## config.mk

```make
export PLATFORM = ihp-sg13g2
export DESIGN_NAME = uart_frame_engine
export DESIGN_NICKNAME = d
export VERILOG_FILES = /design/src/rtl/uart_frame_engine.sv
export SDC_FILE = /design/constraint.sdc
export NUM_CORES = 1
export LEC_CHECK = 0
export ABC_CLOCK_PERIOD_IN_PS = 1620
export BUFFER_PORTS_ARGS = -buffer_cell sg13g2_buf_2
export CORE_MARGIN = 20
export CORE_UTILIZATION = 40
export CTS_BUF_LIST = sg13g2_buf_8
export DETAILED_ROUTE_END_ITERATION = 8
export SYNTH_ARGS = -nofsm -noshare
export SYNTH_HDL_FRONTEND = slang
export SYNTH_SLANG_ARGS = --single-unit
```

## constraint.sdc

```tcl
create_clock -name clk -period 1.62 [get_ports clk]
set_input_delay 0.081 -clock clk [delete_from_list [all_inputs] [get_ports clk]]
set_output_delay 0.081 -clock clk [all_outputs]
set_load 0.005 [all_outputs]
```

## src/rtl/uart_frame_engine.sv

```systemverilog
`timescale 1ns/1ps
// -----------------------------------------------------------------------------
// uart_frame_engine
//   Full-duplex UART framing engine with parametrised data width, parity mode
//   and TX stop-bit count. The baud divisor is a runtime input and is latched
//   independently by TX and RX at the start of each frame.
//
// Parameters
//   DIV_W      width of baud_div
//   DATA_BITS  data bits per frame (5..9)
//   PARITY     0 = none, 1 = odd, 2 = even
//   STOP_BITS  TX stop bits (1 or 2)
//
// Ports
//   clk, rstn       clock, asynchronous active-low reset
//   baud_div        bit period minus one in clk cycles (values < 3 act as 3)
//   tx_data/valid   word to send, valid/ready handshake with tx_ready
//   tx, tx_busy     registered serial output (idle high), frame in progress
//   rx              asynchronous serial input
//   rx_data/valid   received word, one-cycle completion pulse
//   rx_frame_err    first stop bit sampled low
//   rx_parity_err   parity mismatch (never set when PARITY = 0)
//   rx_break        data, parity and stop all sampled low
//   rx_busy         receiver inside a frame
// -----------------------------------------------------------------------------
module uart_frame_engine #(
  parameter int DIV_W     = 16,
  parameter int DATA_BITS = 8,
  parameter int PARITY    = 0,
  parameter int STOP_BITS = 1
) (
  input  logic                 clk,
  input  logic                 rstn,
  input  logic [DIV_W-1:0]     baud_div,
  input  logic [DATA_BITS-1:0] tx_data,
  input  logic                 tx_valid,
  output logic                 tx_ready,
  output logic                 tx,
  output logic                 tx_busy,
  input  logic                 rx,
  output logic [DATA_BITS-1:0] rx_data,
  output logic                 rx_valid,
  output logic                 rx_frame_err,
  output logic                 rx_parity_err,
  output logic                 rx_break,
  output logic                 rx_busy
);

  typedef enum logic [2:0] {S_IDLE, S_START, S_DATA, S_PAR, S_STOP} state_t;

  localparam int                IDX_W     = 4;
  localparam logic [IDX_W-1:0]  IDX_ONE   = IDX_W'(1);
  localparam logic [IDX_W-1:0]  LAST_BIT  = IDX_W'(DATA_BITS - 1);
  localparam logic [IDX_W-1:0]  STOP_LAST = IDX_W'(STOP_BITS - 1);
  localparam logic [DIV_W-1:0]  MIN_DIV   = DIV_W'(3);
  localparam logic [DIV_W-1:0]  ONE       = DIV_W'(1);
  localparam bit                HAS_PAR   = (PARITY != 0);

  // Parity bit that completes the word to the configured odd/even count.
  function automatic logic par_bit(input logic [DATA_BITS-1:0] d);
    return (PARITY == 1) ? ~(^d) : (^d);
  endfunction

  // Clamp so that a bit period is never shorter than 4 clocks; the RX
  // three-sample vote needs M-1 >= 1 and M+1 <= P-1.
  logic [DIV_W-1:0] div_eff;
  logic [DIV_W:0]   p_full;
  logic [DIV_W-1:0] mid_new;
  assign div_eff = (baud_div < MIN_DIV) ? MIN_DIV : baud_div;
  assign p_full  = {1'b0, div_eff} + {{DIV_W{1'b0}}, 1'b1};
  assign mid_new = p_full[DIV_W:1];

  // ---------------------------------------------------------------------------
  // Transmitter
  // ---------------------------------------------------------------------------
  state_t                 tx_state;
  logic [DIV_W-1:0]       tx_per;
  logic [DIV_W-1:0]       tx_cnt;
  logic [DATA_BITS-1:0]   tx_shreg;
  logic [IDX_W-1:0]       tx_idx;
  logic                   tx_par;

  // NOTE: every register here uses <= so all state updates see the
  // pre-edge values; a blocking = would chain updates within one edge.
  always_ff @(posedge clk or negedge rstn) begin
    if (!rstn) begin
      tx_state <= S_IDLE;
      tx_per   <= '0;
      tx_cnt   <= '0;
      tx_shreg <= '0;
      tx_idx   <= '0;
      tx_par   <= 1'b0;
      tx       <= 1'b1;
      tx_ready <= 1'b1;
      tx_busy  <= 1'b0;
    end else if (tx_state == S_IDLE) begin
      // tx_ready is high throughout IDLE, so tx_valid alone is the handshake.
      if (tx_valid) begin
        tx_state <= S_START;
        tx_per   <= div_eff;
        tx_cnt   <= '0;
        tx_shreg <= tx_data;
        tx_par   <= par_bit(tx_data);
        tx_idx   <= '0;
        tx       <= 1'b0;
        tx_ready <= 1'b0;
        tx_busy  <= 1'b1;
      end
    end else if (tx_cnt != tx_per) begin
      tx_cnt <= tx_cnt + ONE;
    end else begin
      tx_cnt <= '0;
      case (tx_state)
        S_START: begin
          tx_state <= S_DATA;
          tx       <= tx_shreg[0];
        end
        S_DATA: begin
          if (tx_idx == LAST_BIT) begin
            tx_idx <= '0;
            if (HAS_PAR) begin
              tx_state <= S_PAR;
              tx       <= tx_par;
            end else begin
              tx_state <= S_STOP;
              tx       <= 1'b1;
            end
          end else begin
            tx_idx   <= tx_idx + IDX_ONE;
            tx_shreg <= tx_shreg >> 1;
            tx       <= tx_shreg[1];
          end
        end
        S_PAR: begin
          tx_state <= S_STOP;
          tx       <= 1'b1;
        end
        S_STOP: begin
          if (tx_idx == STOP_LAST) begin
            tx_state <= S_IDLE;
            tx_ready <= 1'b1;
            tx_busy  <= 1'b0;
          end else begin
            tx_idx <= tx_idx + IDX_ONE;
          end
        end
        default: tx_state <= S_IDLE;
      endcase
    end
  end

  // ---------------------------------------------------------------------------
  // Receiver front end: two-flop synchroniser, then a registered falling-edge
  // detector. rx_prev doubles as the sample fed to the voter; it lines up with
  // rx_fall so the first low sample of the start bit is offset 0.
  // ---------------------------------------------------------------------------
  logic rx_meta, rx_sync, rx_prev, rx_fall;

  always_ff @(posedge clk or negedge rstn) begin
    if (!rstn) begin
      rx_meta <= 1'b1;
      rx_sync <= 1'b1;
      rx_prev <= 1'b1;
      rx_fall <= 1'b0;
    end else begin
      rx_meta <= rx;
      rx_sync <= rx_meta;
      rx_prev <= rx_sync;
      // rx_prev low (e.g. after a break) blocks detection until the line
      // has been high again.
      rx_fall <= rx_prev & ~rx_sync;
    end
  end

  // ---------------------------------------------------------------------------
  // Receiver FSM
  // ---------------------------------------------------------------------------
  state_t                 rx_state;
  logic [DIV_W-1:0]       rx_per;
  logic [DIV_W-1:0]       rx_cnt;
  logic [DIV_W-1:0]       rx_mid;
  logic [DATA_BITS-1:0]   rx_shreg;
  logic [IDX_W-1:0]       rx_idx;
  logic                   vote_a, vote_b, rx_par_s, rx_any_one;
  logic                   at_a, at_b, at_res, bit_end, maj;

  assign at_a    = (rx_cnt == rx_mid - ONE);
  assign at_b    = (rx_cnt == rx_mid);
  assign at_res  = (rx_cnt == rx_mid + ONE);
  assign bit_end = (rx_cnt == rx_per);
  assign maj     = (vote_a & vote_b) | (vote_a & rx_prev) | (vote_b & rx_prev);

  always_ff @(posedge clk or negedge rstn) begin
    if (!rstn) begin
      rx_state      <= S_IDLE;
      rx_per        <= '0;
      rx_cnt        <= '0;
      rx_mid        <= '0;
      rx_shreg      <= '0;
      rx_idx        <= '0;
      vote_a        <= 1'b0;
      vote_b        <= 1'b0;
      rx_par_s      <= 1'b0;
      rx_any_one    <= 1'b0;
      rx_data       <= '0;
      rx_valid      <= 1'b0;
      rx_frame_err  <= 1'b0;
      rx_parity_err <= 1'b0;
      rx_break      <= 1'b0;
      rx_busy       <= 1'b0;
    end else begin
      rx_valid <= 1'b0;
      if (rx_state == S_IDLE) begin
        if (rx_fall) begin
          rx_state   <= S_START;
          rx_busy    <= 1'b1;
          rx_cnt     <= ONE;
          rx_per     <= div_eff;
          rx_mid     <= mid_new;
          rx_idx     <= '0;
          rx_any_one <= 1'b0;
        end
      end else begin
        if (at_a) vote_a <= rx_prev;
        if (at_b) vote_b <= rx_prev;
        rx_cnt <= bit_end ? '0 : rx_cnt + ONE;
        case (rx_state)
          S_START: begin
            if (at_res && maj) begin
              rx_state <= S_IDLE;
              rx_busy  <= 1'b0;
            end else if (bit_end) begin
              rx_state <= S_DATA;
            end
          end
          S_DATA: begin
            if (at_res) begin
              rx_shreg   <= {maj, rx_shreg[DATA_BITS-1:1]};
              rx_any_one <= rx_any_one | maj;
            end
            if (bit_end) begin
              if (rx_idx == LAST_BIT) rx_state <= HAS_PAR ? S_PAR : S_STOP;
              else                    rx_idx   <= rx_idx + IDX_ONE;
            end
          end
          S_PAR: begin
            if (at_res) begin
              rx_par_s   <= maj;
              rx_any_one <= rx_any_one | maj;
            end
            if (bit_end) rx_state <= S_STOP;
          end
          S_STOP: begin
            // Leave at mid stop bit so a back-to-back start edge is caught.
            if (at_res) begin
              rx_state      <= S_IDLE;
              rx_busy       <= 1'b0;
              rx_valid      <= 1'b1;
              rx_data       <= rx_shreg;
              rx_frame_err  <= ~maj;
              rx_parity_err <= HAS_PAR && (rx_par_s != par_bit(rx_shreg));
              rx_break      <= ~rx_any_one & ~maj;
            end
          end
          default: rx_state <= S_IDLE;
        endcase
      end
    end
  end

endmodule
```

==> results of run 1 <==
-- placed cells by master, fill, tap and decap left out, drive strengths merged, types with 11 or more instances in the layout --
cell type / synthesis / final
and2: 18 / 18
o21ai: 98 / 98
inv: 26 / 30
a22oi: 11 / 11
mux2: 58 / 58
nor3: 18 / 18
xnor2: 43 / 43
a21oi: 34 / 34
nand3: 28 / 28
dfrbpq: 132 / 132
nor2: 39 / 39
nand4: 16 / 16
nor4: 20 / 20
buf: 87 / 242
xor2: 34 / 34
nor2b: 21 / 21
nand2b: 26 / 26
and4: 12 / 12
nand2: 76 / 76
-- registers in the layout, indices dropped and copies added, names as in the netlist, 3 cells and up --
register  cells
rx_data       8
tx_idx        4
rx_cnt       16
rx_per       16
rx_mid       16
tx_per       16
tx_cnt       16
rx_shreg      8
tx_shreg      8
rx_idx        4
rx_state      3
tx_state      3
-- power groups by stage --
stage                     registers, mW  logic, mW  clock network (mW)
after floorplan                    5.14       1.74                   0
after global placement             5.29       2.23                   0
after detailed placement           5.30       2.24                   0
after CTS                          5.27       2.26                3.32
after global routing               5.32       2.62                3.48
final                              5.28       2.39                3.28
-- through the flow --
step                setup slack [ns]  area, µm²  utilization  cells
detailed placement           -0.0618      14500        0.433    929
floorplan                     0.0239      13800            -    834
global route                 -0.0672      16000        0.476    997
finish                        0.0300      16000        0.476    997
global placement             -0.0174      14500        0.433    929
CTS                          0.00542      15800        0.470    987
-- layer usage --
metal | up-vias | part of all wire | track usage | routed length (µm)
Metal1 | 3268 | - | - | -
Metal2 | 2735 | 0.53 | 0.164 | 13600
Metal3 | 146 | 0.44 | 0.107 | 11400
Metal4 | 0 | 0.029 | 0.00172 | 747
Metal5 | - | 0 | 0 | 0
-- final cells by class --
cell class | instances | area, µm²
timing repair buffer | 197 | 1750
clock inverter | 4 | 21.8
multi-input combinational | 588 | 6450
fill | 1938 | 17600
tie | 1 | 7.26
inverter | 26 | 142
clock buffer | 49 | 1160
sequential | 132 | 6480
-- critical path, delay by kind of cell (launching register included) --
family / cells / cell delay, ns
XOR/XNOR: 1 / 0.13
flip-flops: 1 / 0.20
AND/OR/NAND/NOR: 3 / 0.52
multiplexers: 3 / 0.45
buffers and inverters: 2 / 0.18
-- cell families (layout without fill, tap and decap cells) --
logic type | Yosys count | in the layout | share of synthesized area
other | 1 | 1 | 0.000526
AOI/OAI and AO/OA | 152 | 152 | 0.104
xor gates and xnor gates | 77 | 77 | 0.0809
muxes | 58 | 58 | 0.0762
buffers and inverters | 113 | 276 | 0.0675
and+or+nand+nor | 301 | 301 | 0.203
DFF | 132 | 132 | 0.468
-- path summary, 6_finish.rpt --
path / from / depth (start not counted) / slack, ns / end
worst max-delay path: rx_mid[4] / 9 / 0.03 / rx_data[0]
worst min-delay path: baud_div[6] / 2 / 0.02 / rx_per[6]
worst max register to register: rx_mid[4] / 9 / 0.03 / rx_data[0]
worst min register to register: rx_meta / 0 / 0.19 / rx_sync
max in group asynchronous: rstn / 4 / 1.01 / tx_per[1]
min in group asynchronous: rstn / 2 / 0.17 / tx_shreg[7]
-- timing repair --
item / CTS / global route
endpoints found under the hold margin: 2 / 2
gates resized for setup: 6 / 24
hold buffers: 2 / 2
pin swaps: 2 / 16
setup buffers: 3 / 8
endpoints found under the setup margin: 10 / 44
==> results.md, run 1 <==
* Crit path max fanout at 8
* Overflow after GRT at 0
* Number of ports placed on the die boundary at 44
* Total number of yosys warnings at 1
* Starting utilization of the core area at 0.411
* Most frequent cell on the critical path: sg13g2_mux2_1
* Seq cells post-synth at 132
* RSZ-0062 raised after global routing: yes
* Overall via count from detail_route at 6149
* Iteration count of the initial detailed-routing pass at 5
* Synthesized area per cell at 16.6 µm²
* Vias per std cell at 6.17
* Width of the die at 226 µm
* Final weighted congestion in routability-driven placement at 0.501
* Fraction of final layout cells sized beyond drive strength 1 at 0.150
* Kind of critical path: flop to flop
* Portion of synthesized cell area occupied by the leading cell type at 0.468
* Sw frac at 0.236
* Largest net degree at the start of global routing at 17
* Cell-by-cell trace of the critical path: xnor2_1 > mux2_1 > mux2_1 > or4_1 > or4_1 > nand3b_1 > buf_4 > buf_16 > mux2_1
* Time the worst path needs with I/O delays and setup at 1.59 ns
* Worst hold margin at 0.0244 ns
* Critical path endpoint category: flop
* PortBufs at 42
* Die extent in y at 226 µm
* Critical Path RT at 1.81 ns
* Internal Dissipation at 8.36 mW
* Top achievable clock speed at 0.629 GHz
* Part of the total power dissipated in sequential elements at 0.482
* Path type of the worst min-delay path: input port to flop
* Synthesized netlist cell count at 834
* Clock insertion delay at the later pin of the skew report at 0.31 ns
* Nets in the synthesized netlist at 862
* Cell accounting for the most synthesized area: sg13g2_dfrbpq_1
* CTS tree: done
* Worst stage delay on the critical path at 0.21 ns
* DRC Markers at 0
* Post-detailed-route count of antenna-violating nets at 0
* Routed wire length per instance at 25.8 µm
* Final number of setup-violating endpoints at 0
* First-pass GRT wire length at 39.4 mm
* Via count of the first global-routing pass at 6102
* Antenna cell count at 0
* # rows at 48
* Reported max-cap violation count at 0
* Type of element launching the critical path: flop
* Proportion of power drawn by combinational gates at 0.218
* Number of max-fanout violations in the final report at 1
* Final Hold Violating Endpoints at 0
* Power Density at 684 nW/µm²
* Worst-path clk slew at 0.03 ns
* Drt total wl at 25.7 mm
* Final critical-path share of the clock period at 0.981
* Layout area overhead at 15.9%
* Relative max-transition margin at 0.858
* Share of synthesized area occupied by flip-flops and latches at 0.468
* HPWL after DPL at 19.7 mm
* Die Footprint at 51000 µm²
* P_sw at 2.58 mW
* Clock share of power at 0.299
* Setup TNS at 0 ns
* Distinct cell type count of the synthesized netlist at 34
* Cell at the root of the clock tree: sg13g2_buf_8
* Maximum clock path buffer count at 3
* Maximum vdd drop at 0.00670 V
* Total Power at 10.9 mW
* Transition time at the pin with the least slew margin at 0.357 ns
* Final net count at 1023
* Area of the core at 33600 µm²
* Top area cells in the synthesized netlist: sg13g2_dfrbpq_1, sg13g2_mux2_1, sg13g2_o21ai_1, sg13g2_xnor2_1, sg13g2_nand2_1
* Result of the run: finished, violations left
* GRT Total Usage at 0.0665
* Netlist area before placement at 13800 µm²
* Setup clock skew after layout at 0.0143 ns
* Number of clock buffers inserted by TritonCTS at 49
* Highest-delay cell along the critical path: sg13g2_or4_1
* Sinks on Clock Net at 132
* Cell leakage power at 1200 nW
* Top cell types by occurrence after synthesis: sg13g2_dfrbpq_1, sg13g2_o21ai_1, sg13g2_nand2_1
* Data arrival, critical path at 1.78 ns
* Most frequent cell after synthesis: sg13g2_dfrbpq_1
* Top FF cell, synth: sg13g2_dfrbpq_1
* Max Slew Vio Count at 0
* Antenna violations before repair at 0
* Htree depth at 5
* Violations in the final reports: max-fanout violations
* Detailed router's first-iteration violation count at 298
* Inserted tap cell count at 0
Power figures use the tool's default switching activity.
==> run 2, diff against run 1 <==
--- a/config.mk
+++ b/config.mk
@@ -6,11 +6,12 @@
 export NUM_CORES = 1
 export LEC_CHECK = 0
 export ABC_CLOCK_PERIOD_IN_PS = 1620
-export BUFFER_PORTS_ARGS = -buffer_cell sg13g2_buf_2
+export BUFFER_PORTS_ARGS = -buffer_cell sg13g2_buf_4
 export CORE_MARGIN = 20
-export CORE_UTILIZATION = 40
+export CORE_UTILIZATION = 50
 export CTS_BUF_LIST = sg13g2_buf_8
 export DETAILED_ROUTE_END_ITERATION = 8
+export PLACE_DENSITY = 0.72
 export SYNTH_ARGS = -nofsm -noshare
 export SYNTH_HDL_FRONTEND = slang
 export SYNTH_SLANG_ARGS = --single-unit
==> run 2 against run 1 <==
Effect of this change: final area is 2.8% higher; largest power group unchanged; highest routed layer unchanged; first-iteration DRC count is 9.4% higher; the run ends with max-fanout violations, negative setup slack unresolved; sequential share of layout area is 1.1 points lower; sequential cell count stayed put; routed wire length is 1.2% higher.
==> results.md, run 2 (synthesized netlist as in run 1, its figures left out) <==
* Die Footprint at 42500 µm² (was 51000 µm²)
* HPWL after DPL at 19.8 mm (was 19.7 mm)
* Post-route setup slack at -0.0251 ns (was 0.0300 ns)
* Maximum clock path buffer count at 3 (unchanged)
* Final weighted congestion in routability-driven placement at 0.515 (was 0.501)
* Cell-by-cell trace of the critical path: buf_2 > xnor2_1 > mux2_1 > a21o_1 > o21ai_1 > or4_1 > nand3b_1 > buf_8 > mux2_1 (was xnor2_1 > mux2_1 > mux2_1 > or4_1 > or4_1 > nand3b_1 > buf_4 > buf_16 > mux2_1)
* Final number of setup-violating endpoints at 9 (was 0)
* Violations in the final reports: max-fanout violations, negative setup slack (was max-fanout violations)
* Drt total wl at 26.0 mm (was 25.7 mm)
* Iteration count of the initial detailed-routing pass at 4 (was 5)
* Most frequent cell on the critical path: sg13g2_mux2_1 (unchanged)
* Inserted tap cell count at 0 (unchanged)
* Most common library cell in the layout ignoring fill and taps: sg13g2_buf_1 (was sg13g2_dfrbpq_1)
* Path type of the worst min-delay path: input port to flop (unchanged)
* DRC Markers at 0 (unchanged)
* Post-detailed-route count of antenna-violating nets at 0 (unchanged)
* Maximum vdd drop at 0.0189 V (was 0.00670 V)
* Crit path capture: rx_data[6] (was rx_data[0])
* Cell total after placement at 936 (was 929)
* Fraction of final layout cells sized beyond drive strength 1 at 0.148 (was 0.150)
* Critical path endpoint category: flop (unchanged)
* R2r endpoint: rx_data[6] (was rx_data[0])
* Starting utilization of the core area at 0.513 (was 0.411)
* Final Hold Violating Endpoints at 0 (unchanged)
* Highest-count cells in the layout ignoring fill and taps: sg13g2_buf_1, sg13g2_dfrbpq_1, sg13g2_o21ai_1 (was sg13g2_dfrbpq_1, sg13g2_buf_1, sg13g2_o21ai_1)
* Type of element launching the critical path: flop (unchanged)
* Largest net degree at the start of global routing at 17 (unchanged)
* Worst path top cell family by delay: simple AND/OR/NAND/NOR gates (unchanged)
* RSZ-0062 raised after global routing: yes (unchanged)
* Width of the die at 206 µm (was 226 µm)
* Critical Path RT at 1.80 ns (was 1.81 ns)
* PortBufs at 42 (unchanged)
* Time the worst path needs with I/O delays and setup at 1.65 ns (was 1.59 ns)
* Detailed router's first-iteration violation count at 326 (was 298)
* Layout area overhead at 19.2% (was 15.9%)
* Number of ports placed on the die boundary at 44 (unchanged)
* Highest-delay cell along the critical path: sg13g2_or4_1 (unchanged)
* GR Util Metal4 at 0.00233 (was 0.00172)
* Routing usage on Metal2 at 0.211 (was 0.164)
* Kind of critical path: flop to flop (unchanged)
* Total Power at 11.0 mW (was 10.9 mW)
* Number of max-fanout violations in the final report at 1 (unchanged)
* Area of the core at 26900 µm² (was 33600 µm²)
* Cell at the root of the clock tree: sg13g2_buf_8 (unchanged)
* Origin of the critical flop-to-flop path: rx_mid[2] (was rx_mid[4])
* Number of fill cells at 1339 (was 1938)
* First-pass GRT wire length at 41.1 mm (was 39.4 mm)
* Worst-path clk slew at 0.03 ns (about the same)
* Post-layout instance count excluding filler cells at 1017 (was 997)
* Routed wire length per instance at 25.6 µm (was 25.8 µm)
* Power Density at 665 nW/µm² (was 684 nW/µm²)
* CTS tree: done (unchanged)
* Worst stage delay on the critical path at 0.23 ns (was 0.21 ns)
* Vias per std cell at 6.27 (was 6.17)
* Most heavily used metal layer in global routing: Metal2 (unchanged)
* Transition time at the pin with the least slew margin at 0.271 ns (was 0.357 ns)
* # rows at 43 (was 48)
* Final net count at 1043 (was 1023)
* Top achievable clock speed at 0.608 GHz (was 0.629 GHz)
* Worst R2R Setup Slack at -0.03 ns (was 0.03 ns)
* Reported max-cap violation count at 0 (unchanged)
* Worst R2R Path Depth at 9 (unchanged)
* Setup TNS at -0.124 ns (was 0 ns)
* GRT Total Usage at 0.0836 (was 0.0665)
* Die extent in y at 206 µm (was 226 µm)
* Antenna violations before repair at 0 (unchanged)
* Result of the run: finished, violations left (unchanged)
* Crit path max fanout at 8 (unchanged)
* Worst Path Buf+Inv at 2 (unchanged)
* Relative max-transition margin at 0.892 (was 0.858)
* Antenna cell count at 0 (unchanged)
* Metal3 Track Usage GR at 0.130 (was 0.107)
* Cell leakage power at 773 nW (was 1200 nW)
* Number of clock buffers inserted by TritonCTS at 49 (unchanged)
* Htree depth at 5 (unchanged)
* Worst hold start: tx_data[2] (was baud_div[6])
* Data arrival, critical path at 1.82 ns (was 1.78 ns)
* Via count of the first global-routing pass at 6385 (was 6102)
* Final critical-path share of the clock period at 1.02 (was 0.981)
* Overflow after GRT at 0 (unchanged)
* Worst setup path startpoint: rx_mid[2] (was rx_mid[4])
* Sinks on Clock Net at 132 (unchanged)
* Max Slew Vio Count at 0 (unchanged)
* Overall via count from detail_route at 6378 (was 6149)
* Setup clock skew after layout at 0.00697 ns (was 0.0143 ns)
* Clock insertion delay at the later pin of the skew report at 0.30 ns (was 0.31 ns)
* Pre-CTS worst setup slack at -0.0821 ns (was -0.0618 ns)
* Crit path depth at 9 (unchanged)
## run 2: cell count changes in the layout (fill, tap and decap cells not counted), moves of 2 or more
cell | before | now
sg13g2_nand2_1 | 74 | 72
sg13g2_buf_1 | 116 | 128
sg13g2_buf_4 | 10 | 48
sg13g2_nor4_1 | 14 | 11
sg13g2_nand2_2 | 2 | 4
sg13g2_buf_2 | 62 | 22
sg13g2_nor4_2 | 6 | 9
sg13g2_dlygate4sd3_1 | 4 | 16
## run 2: worst reg2reg max path, delay by kind of cell (launching register included)
kind            cells  stage delay [ns]
compound gates      2             0.20
xor+xnor            1             0.16
buf+inv             2             0.25
flops               1             0.20
mux                 2             0.29
simple gates        2             0.42
## run 2: timing repair
action / CTS / global route
hold endpoints to repair: 24 / 0
setup buffers: 4 / 9
hold buffers: 16 / 0
endpoints found under the setup margin: 18 / 40
pin swaps: 3 / 19
gates resized for setup: 6 / 27
## run 2: routing by layer
| layer | wire (µm) | up-vias |
|---|---|---|
| Metal1 | - | 3324 |
| Metal2 | 13800 | 2916 |
| Metal3 | 11100 | 138 |
| Metal4 | 1080 | 0 |
| Metal5 | 0 | - |
## run 2: how the worst min path moves through the flow
| stage | to | slack (ns) | depth (start not counted) |
|---|---|---|---|
| global placement | rx_sync | 0.19 | 0 |
| finish | tx_shreg[2] | 0.03 | 4 |
| global route | tx_shreg[4] | 0.01 | 4 |
| detailed placement | rx_sync | 0.19 | 0 |
| floorplan | rx_meta | 0.13 | 1 |
| CTS | tx_shreg[2] | 0.008 | 4 |
## run 2: metrics by stage
step	instance area (µm²)	hold slack (ns)	utilization
3_3_place_gp	14800	0.187	0.549
4_1_cts	16300	0.00816	0.605
2_1_floorplan	13800	0.132	-
6_report	16500	0.0290	0.611
3_5_place_dp	14800	0.187	0.549
5_1_grt	16500	0.0112	0.611
## run 2: final cells by class
cell class                      count  area (µm²)  share of cell area
Inverter                           26         142             0.00860
Clock inverter                      4        21.8             0.00132
Sequential cell                   132        6480               0.394
Multi-Input combinational cell    588        6500               0.395
Timing Repair Buffer              217        2160               0.131
Tie cell                            1        7.26            0.000441
Clock buffer                       49        1160              0.0702
## run 2: power by group
group / switching, mW / internal (mW)
Clock: 1.05 / 2.21
Combinational: 1.26 / 1.15
Sequential: 0.278 / 5.00
Total: 2.59 / 8.36
